$ cat src/rtl/boarding_control.sv
// ---------------------------------------------------------------------------
// boarding_control
// Elevator car boarding sequencer. After the car arrives at a floor the door
// is held open while passengers board. An idle door timer starts closing,
// occupancy at or above MAX_PASSENGERS holds the door open with the alarm on,
// an entry during closing reopens the door, and the car reports it may move
// once the door has been closed for DOOR_CLOSE_CYCLES cycles.
//
// Ports
//   i_clk                     system clock, rising edge
//   i_reset                   asynchronous active-high reset
//   i_arrive                  pulse: car stopped at a floor, start boarding
//   i_enter_pulse             pulse per passenger entering
//   i_exit_pulse              pulse per passenger leaving
//   i_close_request           door-close button (level)
//   i_depart_ack              pulse: motion controller accepted departure
//   o_door_open               door commanded open (BOARDING, OVERLOAD)
//   o_alarm                   overload buzzer (OVERLOAD)
//   o_depart_ready            door closed, car may move (READY)
//   o_weight_limit_exceeded   passenger count >= MAX_PASSENGERS
//   o_passenger_count         current occupancy
//   o_state                   FSM state encoding, for debug
// ---------------------------------------------------------------------------
module boarding_control #(
    parameter int MAX_PASSENGERS    = 5,
    parameter int DOOR_OPEN_CYCLES  = 8,
    parameter int DOOR_CLOSE_CYCLES = 4,
    parameter int COUNT_W           = 4
) (
    input  logic               i_clk,
    input  logic               i_reset,
    input  logic               i_arrive,
    input  logic               i_enter_pulse,
    input  logic               i_exit_pulse,
    input  logic               i_close_request,
    input  logic               i_depart_ack,
    output logic               o_door_open,
    output logic               o_alarm,
    output logic               o_depart_ready,
    output logic               o_weight_limit_exceeded,
    output logic [COUNT_W-1:0] o_passenger_count,
    output logic [2:0]         o_state
);

    localparam int OPEN_W  = (DOOR_OPEN_CYCLES  > 1) ? $clog2(DOOR_OPEN_CYCLES)  : 1;
    localparam int CLOSE_W = (DOOR_CLOSE_CYCLES > 1) ? $clog2(DOOR_CLOSE_CYCLES) : 1;

    localparam logic [OPEN_W-1:0]  OPEN_RELOAD  = OPEN_W'(DOOR_OPEN_CYCLES - 1);
    localparam logic [CLOSE_W-1:0] CLOSE_RELOAD = CLOSE_W'(DOOR_CLOSE_CYCLES - 1);
    localparam logic [COUNT_W-1:0] COUNT_LIMIT  = COUNT_W'(MAX_PASSENGERS);
    localparam logic [COUNT_W-1:0] COUNT_SAT    = '1;

    typedef enum logic [2:0] {
        IDLE     = 3'd0,
        BOARDING = 3'd1,
        OVERLOAD = 3'd2,
        CLOSING  = 3'd3,
        READY    = 3'd4
    } state_t;

    state_t               r_state;
    state_t               w_state_next;
    logic [COUNT_W-1:0]   r_count;
    logic [COUNT_W-1:0]   w_count_next;
    logic [OPEN_W-1:0]    r_door_timer;
    logic [OPEN_W-1:0]    w_door_timer_next;
    logic [CLOSE_W-1:0]   r_close_timer;
    logic [CLOSE_W-1:0]   w_close_timer_next;
    logic                 w_counting;
    logic                 w_pulse;
    logic                 w_over_next;

    // State and datapath registers
    always_ff @(posedge i_clk or posedge i_reset) begin
        if (i_reset) begin
            r_state       <= IDLE;
            r_count       <= '0;
            r_door_timer  <= '0;
            r_close_timer <= '0;
        end else begin
            r_state       <= w_state_next;
            r_count       <= w_count_next;
            r_door_timer  <= w_door_timer_next;
            r_close_timer <= w_close_timer_next;
        end
    end

    // Occupancy update and next-state logic
    always_comb begin
        w_counting         = (r_state == BOARDING) || (r_state == OVERLOAD) ||
                             (r_state == CLOSING);
        w_pulse            = i_enter_pulse || i_exit_pulse;
        w_count_next       = r_count;
        w_state_next       = r_state;
        w_door_timer_next  = r_door_timer;
        w_close_timer_next = r_close_timer;

        // Simultaneous enter and exit cancel out; both ends saturate.
        if (w_counting) begin
            if (i_enter_pulse && !i_exit_pulse && (r_count != COUNT_SAT)) begin
                w_count_next = r_count + COUNT_W'(1);
            end else if (i_exit_pulse && !i_enter_pulse && (r_count != '0)) begin
                w_count_next = r_count - COUNT_W'(1);
            end
        end

        // Overload decisions look at the occupancy after this cycle's pulses,
        // so the alarm tracks the count without a one-cycle lag.
        w_over_next = (w_count_next >= COUNT_LIMIT);

        case (r_state)
            IDLE: begin
                if (i_arrive) begin
                    w_state_next      = BOARDING;
                    w_door_timer_next = OPEN_RELOAD;
                end
            end
            BOARDING: begin
                if (w_pulse) begin
                    w_door_timer_next = OPEN_RELOAD;
                end else if (r_door_timer != '0) begin
                    w_door_timer_next = r_door_timer - OPEN_W'(1);
                end
                if (w_over_next) begin
                    w_state_next = OVERLOAD;
                end else if ((r_door_timer == '0) || i_close_request) begin
                    w_state_next       = CLOSING;
                    w_close_timer_next = CLOSE_RELOAD;
                end
            end
            OVERLOAD: begin
                // close_request is deliberately ignored while overloaded
                if (!w_over_next) begin
                    w_state_next      = BOARDING;
                    w_door_timer_next = OPEN_RELOAD;
                end
            end
            CLOSING: begin
                if (i_enter_pulse) begin
                    w_state_next      = BOARDING;
                    w_door_timer_next = OPEN_RELOAD;
                end else if (r_close_timer == '0) begin
                    w_state_next = READY;
                end else begin
                    w_close_timer_next = r_close_timer - CLOSE_W'(1);
                end
            end
            READY: begin
                if (i_depart_ack) begin
                    w_state_next = IDLE;
                end
            end
            default: begin
                w_state_next = IDLE;
            end
        endcase
    end

    // Moore output decodes
    assign o_door_open             = (r_state == BOARDING) || (r_state == OVERLOAD);
    assign o_alarm                 = (r_state == OVERLOAD);
    assign o_depart_ready          = (r_state == READY);
    assign o_weight_limit_exceeded = (r_count >= COUNT_LIMIT);
    assign o_passenger_count       = r_count;
    assign o_state                 = r_state;

endmodule

$ cat config.mk
export PLATFORM = ihp-sg13g2
export DESIGN_NAME = boarding_control
export DESIGN_NICKNAME = d
export VERILOG_FILES = /design/src/rtl/boarding_control.sv
export SDC_FILE = /design/constraint.sdc
export NUM_CORES = 1
export LEC_CHECK = 0
export BUFFER_PORTS_ARGS = -buffer_cell sg13g2_buf_4
export CAP_MARGIN = 20
export CORE_AREA = 24 24 87 90
export DETAILED_ROUTE_END_ITERATION = 8
export DIE_AREA = 0 0 111 114
export GPL_ROUTABILITY_DRIVEN = 0
export PLACE_DENSITY = 0.67
export SETUP_SLACK_MARGIN = 0.3
export SLEW_MARGIN = 40
export SYNTH_ARGS = -nofsm -noshare
export SYNTH_HDL_FRONTEND = slang
export SYNTH_SLANG_ARGS = --single-unit
$ cat constraint.sdc
create_clock -name i_clk -period 2.18 [get_ports i_clk]
set_input_delay 0.218 -clock i_clk [delete_from_list [all_inputs] [get_ports i_clk]]
set_output_delay 0.218 -clock i_clk [all_outputs]
set_load 0.1 [all_outputs]
==> run metrics, run 1 <==
Final HPWL DP between 2000 and 3000 um; sequential power share between 30 and 40%; R2R setup slack 590 ps; Hold Crit Depth 2; H-tree depth 1; outcome completed; Initial Utilization between 40% and 50%; CP endpoint kind flop; Setup Fix Bufs, Post-CTS 0; hold buffers post-CTS 0; pre-CTS setup slack roughly 630 ps; Net Sw Frac roughly half; DRT iter0 DRCs between 50 and 60; Max clock buf depth 2; CP Launch Type flop; worst-path fanout max 8; top post-synthesis cells by count o21ai_1 (14), dfrbpq_1 (12), inv_1 (12), nor2_1 (12), a21oi_1 (10); via count about 960; Final Util between 50% and 60%; total core area ~3800 um2; IO Port Bufs 17; Finished Layout Cells ~150; post-synthesis cell area 1689 um2; largest family of logic cells by synthesized area simple AND/OR/NAND/NOR gates; Top Ports 18; area share of the largest cell type after synthesis 34.81%; Overall Power approximately 1.3 mW; proportion of layout cells with a drive suffix above 1 about 18%; DRC viols 0; Die Area 12650 um2; CTS Buf Count 3; WL/cell 23.31 um; vias in the first global route 936; f_max about 0.63 GHz; largest net degree at the start of global routing 9; Die Y between 100 and 150 um; ANT cells 0; Pwr Density about 650 nW/um2; Synth Flop Type dfrbpq_1; sequential share of the synthesized area approximately a third; slack of the critical path approximately 590 ps; Yosys reg bits 12; First-pass DRT Iterations 5; Clock Latency Late Sink around 170 ps; Setup TNS 0 ps; Cell Rows 16; CTS tree built; # Taps 0; VDD IR max ~0.0031 V; Post-Route WL 3450 um; reg2reg path depth 7; mux contribution to synthesized area 0%; Distinct cells, synth 27; combinational power share approximately 57%; Final Critical Period approximately 1600 ps; Setup crit start o_state[1]; Reg-to-Reg End r_door_timer[2]; synthesized netlist net count around 130; Area Overhead vs Synth 13.43%; GRT Residual Overflow 0; post-route cell area between 1500 and 2000 um2; Tot GR Track Use about 3.9%; Clock power frac roughly 5.7%; Worst Hold Class in2reg; CTS Root Buffer Type buf_2; max-fanout violation count 0; wire length of the first global-routing pass ~5500 um; number of routed nets with antenna violations 0; FF-to-FF Start o_state[1]; fin. max-slew vios 0; vias per cell 6.473; Ys Warns 1; post-synthesis compound-gate area fraction about a fifth; Post-DP Area approximately 1900 um2; ranking of synthesized cells by area dfrbpq_1 (35%), o21ai_1 (7.5%), a21oi_1 (5.4%); Worst Hold End o_state[2]; Pleak ~130 nW; cell with the most instances after synthesis o21ai_1; Reg clk slew, reported paths around 70 ps; CP required 2220 ps; Post-Place Cells ~150; simple-gate share of the synthesized area between 30% and 40%; Final setup viols 0; Slew headroom 79.67%; Hold Violations, Final 0; P_int 0.6397 mW; period utilization 72.93%; worst hold slack between 150 and 200 ps; post-CTS resize count 0; syn_area_per_cell 13.30 um2; Worst Hold Launch i_depart_ack; Worst Setup Path Type reg2reg; number of max-cap violations 0; P_sw slightly above 0.6 mW; clock sinks 12; layout net count 157; RSZ-0062 raised after global routing false; Worst Tran Pin Value 509.6 ps; largest area contributor in the netlist dfrbpq_1; Clock Skew 6.142 ps; XOR/XNOR Fraction of Synth Area 1.719%; initial antenna violation count 0; Syn Inst Count ~130; Die Wd approximately 110 um; Critical Path AT roughly 1600 ps
-- metal layers --
layer | vias to the layer above | routed length (um) | track usage (%) | part of all wire [%]
Metal1 | 495 | - | - | -
Metal2 | 447 | 1652 | 8.523 | 48
Metal3 | 16 | 1759 | 7.104 | 51
Metal4 | 0 | 39 | 0 | 1.1
Metal5 | - | 0 | 0 | 0
-- power groups by stage --
stage / Clock, mW / Sequential, mW / Combinational, mW
after floorplan: 0 / 0.598 / 0.438
after global placement: 0 / 0.468 / 0.711
after detailed placement: 0 / 0.468 / 0.713
after CTS: 0.0745 / 0.462 / 0.717
after global routing: 0.0832 / 0.473 / 0.772
final: 0.0717 / 0.464 / 0.715
-- flip-flops by register name, summed over array words and instances, names as in the netlist --
name               count
o_passenger_count      4
r_close_timer          2
o_state                3
r_door_timer           3
-- cell families (layout without fill, tap and decap cells) --
logic type,after synthesis,after routing
and+or+nand+nor,61,61
AOI/OAI and AO/OA,35,35
DFF,12,12
buffers and inverters,17,38
xor gates and xnor gates,2,2
-- cell usage in the layout, fill, tap and decap left out, types with 2 or more instances in the layout --
cell,instances
buf_4,17
o21ai_1,14
inv_1,12
dfrbpq_1,12
nor2_1,11
a21oi_1,10
nor2b_1,9
nand2_1,7
a22oi_1,6
buf_1,6
nor3_1,5
nor4_1,5
or2_1,4
nand2b_1,3
nand3b_1,3
nor2_2,3
and2_1,3
nand4_1,3
buf_2,3
a221oi_1,2
nand3_1,2
xnor2_1,2
a21o_1,2
-- area by class of cell --
class,count,area (um2)
Clock buffer,3,27.22
Inverter,12,65.32
Multi-Input combinational cell,98,945.3
Timing Repair Buffer,23,290.3
Fill cell,239,1887
Sequential cell,12,587.9
-- worst max path at each step --
stage	endpoint	slack [ps]	depth (start not counted)
detailed placement	r_door_timer[2]	630	7
floorplan	o_weight_limit_exceeded	490	3
finish	r_door_timer[2]	590	7
CTS	r_door_timer[2]	600	7
global placement	r_door_timer[2]	680	7
global route	r_door_timer[2]	490	7
-- critical path, stage by stage (launching register included) --
cell and delay [ps]:
dfrbpq_1 280, nor2_2 90, buf_1 120, or4_1 200, a221oi_1 450, nor4_1 130, a21o_1 150, o21ai_1 40
(Power assumes the default switching activity.)
==> run 2, diff against run 1 <==
==> constraint.sdc (replaced) <==
create_clock -name i_clk -period 1.6 [get_ports i_clk]
set_input_delay 0.16 -clock i_clk [delete_from_list [all_inputs] [get_ports i_clk]]
set_output_delay 0.16 -clock i_clk [all_outputs]
set_load 0.1 [all_outputs]
==> run 2 against run 1 <==
  * Global-route usage up 0.23 points
  * Combinational power increased by 37%
  * First-iteration DRC count is 63% higher
  * Final area increased by 4.9%
  * Count of clock-buffer cells in the layout rose by 1
  * Sequential share of layout area is 0.81 points lower
  * Die area is the same
  * Clock power is 45% higher
  * Non-clock buffer count increased by 6
==> run metrics, run 2 (same netlist as run 1, synthesis figures left out) <==
Reg clk slew, reported paths 70 ps (about the same); WL/cell 22.52 um (was 23.31 um); Area Overhead vs Synth 19.01% (was 13.43%); Tot GR Track Use 4.100% (was 3.870%); FF-to-FF Start o_state[2] (was o_state[1]); vias in the first global route 1009 (was 936); Stages on worst setup path 7 (unchanged); Slowest-stage cell, CP dfrbpq_2 (was a221oi_1); RSZ-0062 raised after global routing false (unchanged); worst hold slack 142.7 ps (was 197.3 ps); P_int 0.9059 mW (was 0.6397 mW); Worst path max stage delay 230 ps (was 450 ps); Worst Tran Pin Value 261.6 ps (was 509.6 ps); Clock Skew 9.013 ps (was 6.142 ps); # Taps 0 (unchanged); Cell Rows 16 (unchanged); number of routed nets with antenna violations 0 (unchanged); Die Wd 111 um (unchanged); crit path capture r_close_timer[0] (was r_door_timer[2]); routed length on Metal4 111 um (was 39 um); Hold Crit Depth 2 (unchanged); Worst Setup Path Type reg2reg (unchanged); worst-path fanout max 8 (unchanged); Pleak 124.4 nW (was 125.5 nW); Slew headroom 89.57% (was 79.67%); CP Launch Type flop (unchanged); IO Port Bufs 17 (unchanged); DRC viols 0 (unchanged); CP endpoint kind flop (unchanged); Pwr Density 863.1 nW/um2 (was 652.6 nW/um2); First-pass DRT Iterations 4 (was 5); f_max 0.8190 GHz (was 0.6290 GHz); number of max-cap violations 0 (unchanged); Final Critical Period 1221 ps (was 1590 ps); Max clock buf depth 2 (unchanged); layout net count 163 (was 157); wire length of the first global-routing pass 5868 um (was 5529 um); combinational power share 56.5% (was 57.2%); Clock Latency Late Sink 170 ps (about the same); Final setup viols 0 (unchanged); CTS Buf Count 3 (unchanged); initial antenna violation count 0 (unchanged); Worst Hold Class in2reg (unchanged); VDD IR max 0.006004 V (was 0.003144 V); GRT Residual Overflow 0 (unchanged); cell mode on critical path a22oi_1; fin. max-slew vios 0 (unchanged); Reg-to-Reg End r_close_timer[0] (was r_door_timer[2]); WL Metal2 1621 um (was 1652 um); Setup crit start o_state[2] (was o_state[1]); Post-Route WL 3490 um (was 3450 um); largest net degree at the start of global routing 9 (unchanged); Die Y 114 um (unchanged); DRT iter0 DRCs 88 (was 54); proportion of layout cells with a drive suffix above 1 25.16% (was 17.57%); P_sw 0.8292 mW (was 0.6106 mW); R2R setup slack 380 ps (was 590 ps); Top Ports 18 (unchanged); Final HPWL DP 2800 um (was 2768 um); Die Area 12650 um2 (unchanged); Net Sw Frac 47.79% (was 48.83%); Clock power frac 6.0% (was 5.7%); CTS tree built (unchanged); total core area 3803 um2 (unchanged); family with the most delay on the worst path simple AND/OR/NAND/NOR gates (was compound AO/OA/AOI/OAI gates); period utilization 76.32% (was 72.93%); outcome completed (unchanged); max-fanout violation count 0 (unchanged); Critical Path AT 1270 ps (was 1630 ps); Initial Utilization 44.42% (unchanged); Overall Power 1.735 mW (was 1.250 mW); clock sinks 12 (unchanged); Filler Cell Count 223 (was 239); CTS Root Buffer Type buf_2 (unchanged); Cell Chain, Critical Path buf_2, nor4_1, a22oi_1, nand4_1, buf_4, nand3b_1, a22oi_1 (was nor2_2, buf_1, or4_1, a221oi_1, nor4_1, a21o_1, o21ai_1); vias per cell 6.148 (was 6.473); Setup TNS 0 ps (unchanged); H-tree depth 1 (unchanged); Largest register FFs 4 (unchanged); DR WL Metal3 1733 um (was 1759 um); ANT cells 0 (unchanged); commonest cells after routing, fill and taps aside buf_4 (19), o21ai_1 (14), inv_1 (12), a21oi_1 (10), buf_1 (10) (was buf_4 (17), o21ai_1 (14), inv_1 (12), dfrbpq_1 (12), nor2_1 (11)); sequential power share 37.5% (was 37.1%); reg2reg path depth 7 (unchanged); CP required 1650 ps (was 2220 ps); commonest non-fill, non-tap cell in the layout buf_4 (unchanged); Hold Violations, Final 0 (unchanged); number of buffers and inverters on the critical path 2 (was 1); via count 953 (was 958)
## run 2: cell type report
| class | instances | area (um2) | share of cell area (%) |
|---|---|---|---|
| clock buffers | 4 | 34.47 | 1.715 |
| multi-input cells | 98 | 959.8 | 47.74 |
| flip-flops and latches | 12 | 600.6 | 29.87 |
| repair buffers | 29 | 350.2 | 17.42 |
| inverters | 12 | 65.32 | 3.249 |
## run 2: repair_timing
action	in CTS	in global routing
endpoints found under the setup margin	0	7
setup buffers	0	5
gates resized for setup	0	2
hold buffers	0	0
## run 2: layer usage
| metal | share of wire, % | up-vias | track usage, % |
|---|---|---|---|
| Metal4 | 3.2 | 2 | 0 |
| Metal5 | 0.66 | - | 0 |
| Metal1 | - | 504 | - |
| Metal2 | 46 | 422 | 9.526 |
| Metal3 | 50 | 25 | 7.161 |
## run 2: worst min-delay path by stage
| stage | startpoint | end | slack, ps |
|---|---|---|---|
| 2_1_floorplan | i_depart_ack | o_state[2] | 240 |
| 3_3_place_gp | r_close_timer[1] | r_close_timer[1] | 280 |
| 3_5_place_dp | r_close_timer[1] | r_close_timer[1] | 280 |
| 4_1_cts | i_depart_ack | o_state[2] | 140 |
| 5_1_grt | i_depart_ack | o_state[2] | 120 |
| 6_report | i_depart_ack | o_state[2] | 140 |
## run 2: through the flow
step | instances | util [%] | worst slack, ps | cell area [um2]
CTS | 150 | 51.53 | 302.8 | 1960
global route | 155 | 52.86 | 299.5 | 2010
finish | 155 | 52.86 | 378.9 | 2010
floorplan | 127 | - | 157.6 | 1720
detailed placement | 146 | 50.62 | 226.7 | 1925
global placement | 146 | 50.62 | 226.5 | 1925
## run 2: power by group through the flow
stage	Sequential, mW	Clock (mW)	Combinational, mW
floorplan	0.829	0	0.603
global placement	0.654	0	0.958
detailed placement	0.657	0	0.961
CTS	0.648	0.111	0.964
global route	0.664	0.123	1.06
finish	0.650	0.104	0.980
